===== config.mk =====
export PLATFORM = asap7
export DESIGN_NAME = bcd_xs3_seq
export DESIGN_NICKNAME = d
export VERILOG_FILES = /design/src/rtl/bcd_pkg.sv /design/src/rtl/bcd_to_excess3.sv /design/src/rtl/bcd_xs3_seq.sv
export SDC_FILE = /design/constraint.sdc
export NUM_CORES = 1
export LEC_CHECK = 0
export BUFFER_PORTS_ARGS = -buffer_cell BUFx2_ASAP7_75t_R
export CORE_MARGIN = 1
export CORE_UTILIZATION = 25
export CORNER = TC
export CTS_CLUSTER_DIAMETER = 20
export DETAILED_ROUTE_END_ITERATION = 10
export PLACE_DENSITY = 0.47
export SYNTH_ARGS = -nofsm -noshare
export SYNTH_HDL_FRONTEND = slang
export SYNTH_SLANG_ARGS = --single-unit

===== constraint.sdc =====
# times in ps, capacitances in fF
create_clock -name clk -period 270 [get_ports clk]
set_input_delay 27 -clock clk [delete_from_list [all_inputs] [get_ports clk]]
set_output_delay 27 -clock clk [all_outputs]
set_load 0.5 [all_outputs]

===== src/rtl/bcd_pkg.sv =====
// Shared types and constants for the BCD to Excess-3 datapath.
package bcd_pkg;

  typedef enum logic [1:0] {
    IDLE = 2'd0,
    CONV = 2'd1,
    DONE = 2'd2
  } state_t;

  localparam logic [3:0] XS3_INVALID = 4'h0;
  localparam logic [3:0] BCD_MAX     = 4'd9;

  function automatic logic bcd_digit_ok(input logic [3:0] d);
    return (d <= BCD_MAX);
  endfunction

endpackage


===== src/rtl/bcd_to_excess3.sv =====
// Single-digit BCD to Excess-3 converter; non-BCD codes map to the invalid marker.
module bcd_to_excess3
  import bcd_pkg::*;
(
  input  logic [3:0] bcd_i,
  output logic [3:0] xs3_o
);

  always_comb begin
    xs3_o = bcd_digit_ok(bcd_i) ? (bcd_i + 4'd3) : XS3_INVALID;
  end

endmodule


===== src/rtl/bcd_xs3_seq.sv =====
// Multi-digit BCD to Excess-3 sequencer: one digit per cycle through a shared converter.
module bcd_xs3_seq
  import bcd_pkg::*;
#(
  parameter int unsigned DIGITS = 4
) (
  input  logic                  clk,
  input  logic                  rst_n,
  input  logic                  in_valid,
  output logic                  in_ready,
  input  logic [4*DIGITS-1:0]   in_bcd,
  output logic                  out_valid,
  input  logic                  out_ready,
  output logic [4*DIGITS-1:0]   out_xs3,
  output logic                  out_err,
  output logic                  busy
);

  localparam int unsigned W  = 4 * DIGITS;
  localparam int unsigned CW = (DIGITS > 1) ? $clog2(DIGITS) : 1;
  localparam logic [CW-1:0] LAST = CW'(DIGITS - 1);

  state_t          state_q, state_d;
  logic [CW-1:0]   cnt_q, cnt_d;
  logic            err_q, err_d;
  logic [W-1:0]    src_q, src_d;
  logic [W-1:0]    res_q, res_d;

  logic [3:0]      conv_xs3;
  logic [3:0]      digit_xs3;
  logic            nib_ok;
  logic            accept;
  logic [W-1:0]    nib_ext;

  bcd_to_excess3 u_conv (
    .bcd_i (src_q[3:0]),
    .xs3_o (conv_xs3)
  );

  assign nib_ok    = bcd_digit_ok(src_q[3:0]);
  assign digit_xs3 = nib_ok ? conv_xs3 : XS3_INVALID;
  assign in_ready  = rst_n && (state_q == IDLE);
  assign accept    = in_valid && in_ready;

  always_comb begin
    state_d = state_q;
    cnt_d   = cnt_q;
    err_d   = err_q;
    src_d   = src_q;
    res_d   = res_q;
    // Converted nibble enters at the top so digit 0 ends in [3:0] after DIGITS shifts.
    nib_ext = '0;
    nib_ext[W-4 +: 4] = digit_xs3;
    unique case (state_q)
      IDLE: begin
        if (accept) begin
          state_d = CONV;
          cnt_d   = '0;
          err_d   = 1'b0;
          src_d   = in_bcd;
          res_d   = '0;
        end
      end
      CONV: begin
        src_d = src_q >> 4;
        res_d = (res_q >> 4) | nib_ext;
        err_d = err_q | ~nib_ok;
        if (cnt_q == LAST) begin
          state_d = DONE;
        end else begin
          cnt_d = cnt_q + 1'b1;
        end
      end
      DONE: begin
        if (out_ready) begin
          state_d = IDLE;
        end
      end
      default: state_d = IDLE;
    endcase
  end

  always_ff @(posedge clk) begin
    if (!rst_n) begin
      state_q <= IDLE;
      cnt_q   <= '0;
      err_q   <= 1'b0;
    end else begin
      state_q <= state_d;
      cnt_q   <= cnt_d;
      err_q   <= err_d;
    end
  end

  always_ff @(posedge clk) begin
    if (!rst_n) begin
      src_q <= '0;
      res_q <= '0;
    end else begin
      src_q <= src_d;
      res_q <= res_d;
    end
  end

  assign out_valid = (state_q == DONE);
  assign busy      = (state_q != IDLE);
  assign out_xs3   = res_q;
  assign out_err   = err_q;

endmodule


==> results of run 1 <==
[worst min-delay path: stages]
cell and delay, ps:
BUFx2 15, AO22x1 18, AND2x2 18
[worst paths after layout]
| path | startpoint | endpoint | slack (ps) | cells past startpoint |
|---|---|---|---|---|
| worst min register to register | out_xs3[13] | out_xs3[9] | 62 | 2 |
| worst max register to register | state_q[1] | src_q[3] | 34 | 5 |
| worst max-delay path | state_q[1] | src_q[3] | 34 | 5 |
| worst min-delay path | in_bcd[12] | src_q[12] | 3 | 3 |
[logic make-up (layout without fill, tap and decap cells)]
group | count (synthesis) | count (layout) | share of synthesized area
XOR/XNOR | 1 | 1 | 0.00617
AND/OR/NAND/NOR | 62 | 62 | 0.212
AO/OA/AOI/OAI | 56 | 56 | 0.248
flip-flops | 37 | 37 | 0.415
buffers and inverters | 52 | 94 | 0.118
[power by group through the flow]
| stage | clock network [W] | registers [W] | logic, W |
|---|---|---|---|
| CTS | 0.000110 | 0.000180 | 0.0000579 |
| floorplan | 0 | 0.000186 | 0.0000480 |
| detailed placement | 0 | 0.000187 | 0.0000575 |
| global placement | 0 | 0.000187 | 0.0000573 |
| global route | 0.000114 | 0.000181 | 0.0000610 |
| finish | 0.000108 | 0.000180 | 0.0000574 |
[timing repair]
| action | CTS | global route |
|---|---|---|
| hold endpoints to repair | 1 | 1 |
| hold buffers | 1 | 1 |
| gates resized for setup | 0 | 0 |
[layout make-up]
type                       count  area share
multi-input combinational    119       0.388
sequential                    37       0.345
timing repair buffer          47       0.116
tap                           74      0.0689
inverter                      39      0.0559
clock buffer                   8      0.0270
[per-stage QoR]
stage | worst slack (ps) | instances
after floorplan | 59.5 | 208
after global placement | 42.2 | 314
after detailed placement | 42.4 | 314
after CTS | 37.2 | 323
after global routing | 31.3 | 324
final | 34.3 | 324
[flip-flops by register name, summed over array words and instances, names as in the netlist]
signal / count
state_q: 2
out_xs3: 16
cnt_q: 2
out_err: 1
src_q: 16
[placed cells by master, fill, tap and decap left out]
cell / instances
AND2x2: 21
AND3x1: 20
AND4x1: 1
AND4x2: 1
AO21x1: 13
AO21x2: 1
AO22x1: 4
AO32x1: 3
AOI21x1: 1
BUFx10: 2
BUFx2: 47
BUFx3: 4
BUFx6f: 2
DFFHQNx1: 37
INVx1: 37
INVx2: 1
INVx3: 1
NAND2x1: 14
NAND2x2: 1
NOR2x1: 1
OA211x2: 15
OA21x2: 6
OAI21x1: 1
OAI22x1: 12
OR3x1: 3
XNOR2x2: 1
[per-layer routing]
layer / share of wire / vias up / GRT usage
M1: - / 773 / -
M7: 0 / - / 0
M2: 0.43 / 953 / 0.0972
M3: 0.46 / 75 / 0.0781
M6: 0 / 0 / 0
M5: 0.034 / 0 / 0.0149
M4: 0.074 / 23 / 0.0203
==> results.toml, run 1 <==
[synth]
yosysWarnings = 1
ys_seq_elements = 37
ys_top_cells_by_count = "DFFHQNx1 (37), INVx1 (37), AND2x2 (21), AND3x1 (20), OA211x2 (15)"
synthFlopType = "DFFHQNx1"
synth.cell_area_sq_um = 26.0
yosys.area.top_type = "DFFHQNx1"
async_flop_share = 0
yosysSeqAreaShare = 0.415
synth_fp_nets = 228
yosysTopAreaCellShare = 0.415
synthCells = 208
synth.distinct_cells = 26
syn_avg_cell_area_sq_um = 0.125
ys_top_cells_by_area = "DFFHQNx1 (41%), AND2x2 (7.1%), AND3x1 (6.7%), OAI22x1 (6.7%), OA211x2 (6.7%)"

[timing]
fmax_mhz = 4240
slew_violations = 0
timing.final.crit_share = 0.873
period_minus_slack_ps = 236
tightest_slew_ps = 74.8
setup_viol = 0
clock_skew_ps = 5.61
timing.hold.ws_ps = 2.73
tns_ps = 0
slew_headroom = 0.766
finalHoldViolCount = 0
rsz0062_at_grt = "no"

[global_route]
grt_max_degree = 33
overflow = 0
grt_pass1_wl_um = 815
grt_pass1_vias = 1730
gr-usage-all-layers = 0.0428

[routing]
wl_m4_um = 37
vias = 1824
drc = 0
detail_route.wirelength_um = 502
first_iter_violations = 36
wire_per_inst_um = 1.55
wl_m2_um = 217
ant_nets = 0
route.m3.wl_um = 229
viasPerCell = 5.63
firstDrtPassIters = 2

[worst_setup_path]
crit_family = "flip-flops"
crit_required_ps = 311
endpoint_kind = "register"
cpPeakStageDelay_ps = 87
crit_type = "register to register"
crit_chain = "INVx1, AO21x2, BUFx6f, NAND2x1, OA211x2"
crit_fanout = 32
cp-start-kind = "register"
cp_slowest_cell = "DFFHQNx1"
path_buf_inv = 2
crit_arrival_ps = 276

[finish]
fill_cells = 503
syn_to_final_growth_pct = 20.4
ff_latch_area_sq_um = 10.8
num_antenna_cells = 0
multi_input_area_sq_um = 12.1
stdcell_area_sq_um = 31.3
nets = 269
final_core_util = 0.309
layout-drive-gt1-share = 0.412

[power]
leakage_nw = 27.7
switching_power_w = 0.0000903
clkPwrFrac = 0.313
intPower_w = 0.000255
pwr_density_cell_mw_per_mm2 = 11000
p_sw_frac = 0.261
max-vdd-ir-drop_uv = 2410
p_seq_frac = 0.521
p_total_w = 0.000345
pwr-share-comb = 0.166

[clock_tree]
postCtsSetupBuffers = 0
cts_tree = "done"
cts_made_buffers = 5
root_buffer = "BUFx2"
clk_path_buf_depth = 2
cts.reportedPaths.clkPinSlew_ps = 38
clock_sinks = 37
worstSkewPairLatency_ps = 54
htree_levels = 2

[floorplanning]
num_io_pins = 40
dieHeight_um = 12.2
die_w_um = 12.2
start_util = 0.256
fp.coreArea_sq_um = 101
rows = 37
design.die.area_sq_um = 149

[placement]
place_congestion = 0.503
dp_hpwl_um = 360
port_buffers = 39
placed_cell_area_sq_um = 30.3

[flow_run]
cap_violations = 0

[outcome]
run_status = "finished clean"

[min_path]
min_path_type = "primary input to register"
Note: power is estimated with default switching activity, not from simulation.
==> run 2: changes to the inputs <==
CORE_UTILIZATION = 55   (was 25)
PLACE_DENSITY = 0.84   (was 0.47)
==> results.toml, run 2 (synthesis gave the netlist of run 1 again) <==
[outcome]
run_status = "finished clean"

[timing]
rsz0062_at_grt = "no"
timing.final.crit_share = 0.900
finalHoldViolCount = 0
tightest_slew_ps = 120
clock_skew_ps = 4.42
slew_violations = 0
slew_headroom = 0.625
tns_ps = 0
setup_viol = 0
fmax_mhz = 4110
period_minus_slack_ps = 243

[clock_tree]
cts.reportedPaths.clkPinSlew_ps = 33
htree_levels = 2
worstSkewPairLatency_ps = 52
clock_sinks = 37
postCtsSetupBuffers = 0
cts_made_buffers = 5
cts-resized-gates = 0
cts_tree = "done"
clk_path_buf_depth = 2
root_buffer = "BUFx2"

[power]
max-vdd-ir-drop_uv = 2670
clkPwrFrac = 0.297
p_seq_frac = 0.535
intPower_w = 0.000249
pwr_density_cell_mw_per_mm2 = 11100
p_total_w = 0.000336
pwr-share-comb = 0.168
leakage_nw = 27.3
switching_power_w = 0.0000870
p_sw_frac = 0.259

[worst_setup_path]
worst_r2r_endpoint = "out_xs3[13]"
path_buf_inv = 1
crit_family = "compound AO/OA/AOI/OAI gates"
crit_type = "register to register"
cp_slowest_cell = "AO21x2"
crit_arrival_ps = 284
reg2reg_depth = 4
crit_required_ps = 311
endpoint_kind = "register"
cp-start-kind = "register"
r2r_start = "state_q[0]"
crit_fanout = 32
cpPeakStageDelay_ps = 68
crit_chain = "BUFx3, AO21x2, AO32x1, AND2x2"
r2r_slack_ps = 27

[placement]
place_inst = 288
place_congestion = 0.501
port_buffers = 39
dp_hpwl_um = 307

[routing]
vias = 1813
detail_route.wirelength_um = 430
ant_nets = 0
wire_per_inst_um = 1.45
route.m3.wl_um = 201
drc = 0
wl_m2_um = 165
wl_m4_um = 38
first_iter_violations = 36
firstDrtPassIters = 4
viasPerCell = 6.10

[global_route]
grt_pass1_wl_um = 723
gr-usage-all-layers = 0.0715
overflow = 0
grt_max_degree = 40
grt_pass1_vias = 1734

[floorplanning]
num_io_pins = 40
dieHeight_um = 8.88
die_w_um = 8.88
rows = 25
start_util = 0.566
fp.coreArea_sq_um = 45.9
design.die.area_sq_um = 78.8

[finish]
fin_cells = 297
mostFrequentLayoutCells = "BUFx2 (45), INVx1 (37), DFFHQNx1 (37)"
layout_commonest_cell = "BUFx2"
nets = 266
num_antenna_cells = 0
layout-drive-gt1-share = 0.405
syn_to_final_growth_pct = 16.6
final_core_util = 0.660

[min_path]
hp-start = "in_bcd[13]"
min_path_type = "primary input to register"
hold_end = "src_q[13]"
hold_depth = 3

[flow_run]
cap_violations = 0
==> run 2: cell count changes in the layout (fill, tap and decap cells not counted), sizes merged <==
cell / delta
BUF: -3
==> run 2: worst max-delay path by stage <==
stage / end / from / cells past startpoint / slack, ps
2_1_floorplan: src_q[10] / state_q[0] / 5 / 60
6_report: out_xs3[13] / state_q[0] / 4 / 27
4_1_cts: src_q[15] / state_q[0] / 4 / 30
3_3_place_gp: out_xs3[13] / state_q[0] / 4 / 33
3_5_place_dp: out_xs3[13] / state_q[0] / 4 / 30
5_1_grt: src_q[15] / state_q[0] / 4 / 22
==> run 2: area by class of cell <==
cell class | count | area, sq um
flip-flops and latches | 37 | 10.8
clock buffers | 8 | 0.802
repair buffers | 44 | 3.38
inverters | 39 | 1.75
fillers | 254 | 15.6
multi-input cells | 119 | 12.1
well taps | 50 | 1.46
==> run 2: power groups by stage <==
stage          clock network [W]  registers (W)  logic (W)
6_report               0.0000996       0.000180  0.0000563
5_1_grt                 0.000105       0.000180  0.0000595
4_1_cts                 0.000101       0.000180  0.0000565
3_5_place_dp                   0       0.000187  0.0000561
3_3_place_gp                   0       0.000187  0.0000555
2_1_floorplan                  0       0.000186  0.0000480
==> run 2: what timing repair did <==
item                                    4_1_cts  5_1_grt
hold buffers                                  1        0
endpoints found under the setup margin        0        0
hold endpoints to repair                      1        0
==> run 2: layer usage <==
layer	vias up	share of wire	global-route usage
M3	95	0.47	0.131
M6	0	0	0
M7	-	0	0
M5	0	0.056	0.0377
M1	767	-	-
M2	921	0.38	0.156
M4	30	0.088	0.0264
==> run 2: per-stage QoR <==
step	cell area, sq um	hold WS, ps	setup slack [ps]
global placement	29.5	58.7	32.9
floorplan	26.0	41.1	59.5
global route	30.3	2.01	21.8
finish	30.3	6.49	27.0
CTS	30.3	5.06	30.2
detailed placement	29.5	59.0	30.3
==> run 2: worst reg2reg max path, stage delays in order (launching register included) <==
cell and delay [ps]:
DFFHQNx1 66, BUFx3 28, AO21x2 68, AO32x1 49, AND2x2 21
==> run 3: changes to the inputs <==
CORE_ASPECT_RATIO = 1.5   (was unset)
clock period = 260 ps   (was 270 ps; I/O delays follow)
==> results.toml, run 3 (synthesis gave the netlist of run 1 again) <==
[worst_setup_path]
endpoint_kind = "register"
crit_arrival_ps = 284
crit_required_ps = 302
crit_type = "register to register"
crit_fanout = 18
cp-start-kind = "register"

[timing]
tns_ps = 0
fmax_mhz = 4130
timing.hold.ws_ps = 2.70
clock_skew_ps = 5.22
period_minus_slack_ps = 242
setup_viol = 0
finalHoldViolCount = 0
tightest_slew_ps = 81.6
slew_headroom = 0.745
slew_violations = 0
timing.final.crit_share = 0.931
rsz0062_at_grt = "no"

[global_route]
m2_usage = 0.140
overflow = 0
grt_busiest_layer = "M2"
gr-usage-all-layers = 0.0702
grt_use_m4 = 0.0343
grt_pass1_wl_um = 746
grt_pass1_vias = 1750
grt.m3_usage = 0.139
grt_max_degree = 40

[floorplanning]
num_io_pins = 40
rows = 30
die_w_um = 7.61
design.die.area_sq_um = 79.3
start_util = 0.577
fp.coreArea_sq_um = 45.1
dieHeight_um = 10.4

[routing]
ant_nets = 0
route.m3.wl_um = 228
wl_m2_um = 155
wl_m4_um = 41
firstDrtPassIters = 2
viasPerCell = 5.97
detail_route.wirelength_um = 445
vias = 1846
drc = 0
first_iter_violations = 34
wire_per_inst_um = 1.44

[placement]
place_congestion = 0.523
port_buffers = 39
dp_hpwl_um = 332

[power]
leakage_nw = 28.0
max-vdd-ir-drop_uv = 7650
pwr_density_cell_mw_per_mm2 = 12000

[finish]
ff_latch_area_sq_um = 10.8
num_antenna_cells = 0
layout_commonest_cell = "BUFx2"
fill_cells = 264
multi_input_area_sq_um = 12.1
mostFrequentLayoutCells = "BUFx2 (46), INVx1 (37), DFFHQNx1 (37)"
syn_to_final_growth_pct = 19.5
nets = 268
layout-drive-gt1-share = 0.410

[clock_tree]
root_buffer = "BUFx2"
htree_levels = 2
cts_tree = "done"
clock_sinks = 37
cts_made_buffers = 5
postCtsSetupBuffers = 0
clk_path_buf_depth = 2
cts.reportedPaths.clkPinSlew_ps = 37
worstSkewPairLatency_ps = 54

[outcome]
run_status = "finished clean"

[min_path]
min_path_type = "primary input to register"

[flow_run]
cap_violations = 0
run 3: layout make-up:
| class | count | area share |
|---|---|---|
| inverters | 39 | 0.0563 |
| clock buffers | 7 | 0.0295 |
| repair buffers | 46 | 0.118 |
| multi-input cells | 119 | 0.391 |
| clock inverters | 1 | 0.00235 |
| well taps | 60 | 0.0563 |
| flip-flops and latches | 37 | 0.347 |
run 3: timing repair:
action / CTS / global route
gates resized for setup: 0 / 0
hold buffers: 1 / 1
hold endpoints to repair: 1 / 1
endpoints found under the setup margin: 0 / 0
run 3: routing by layer:
layer,vias to the layer above,share of wire
M6,0,0
M2,980,0.35
M7,-,0
M5,0,0.045
M3,75,0.51
M1,771,-
M4,20,0.092
run 3: critical path, cell delays in order (launching register included):
cell and delay [ps]:
DFFHQNx1 79, INVx3 38, NAND2x2 31, BUFx6f 37, OAI21x1 16, AND3x1 25
run 3: worst paths after layout:
| kind | startpoint | to | slack [ps] | cells after the start |
|---|---|---|---|---|
| hold / removal | in_bcd[13] | src_q[13] | 3 | 3 |
| setup / recovery | state_q[0] | out_err | 18 | 5 |
| hold reg to reg | out_xs3[13] | out_xs3[9] | 65 | 2 |
| setup reg to reg | state_q[0] | out_err | 18 | 5 |
run 3: stage by stage:
step | cells | setup WS, ps | power [W] | area [sq um] | util
floorplan | 208 | 49.5 | 0.000243 | 26.0 | -
global placement | 299 | 23.7 | 0.000253 | 29.9 | 0.665
detailed placement | 299 | 20.7 | 0.000254 | 29.9 | 0.665
CTS | 308 | 18.3 | 0.000372 | 31.0 | 0.688
global route | 309 | 7.68 | 0.000380 | 31.1 | 0.690
finish | 309 | 18.1 | 0.000372 | 31.1 | 0.690
run 3: where the power goes:
group | total (W) | internal [W] | switching [W]
combinational | 0.0000600 | 0.0000314 | 0.0000286
clock | 0.000125 | 0.0000662 | 0.0000589
sequential | 0.000187 | 0.000179 | 0.00000825
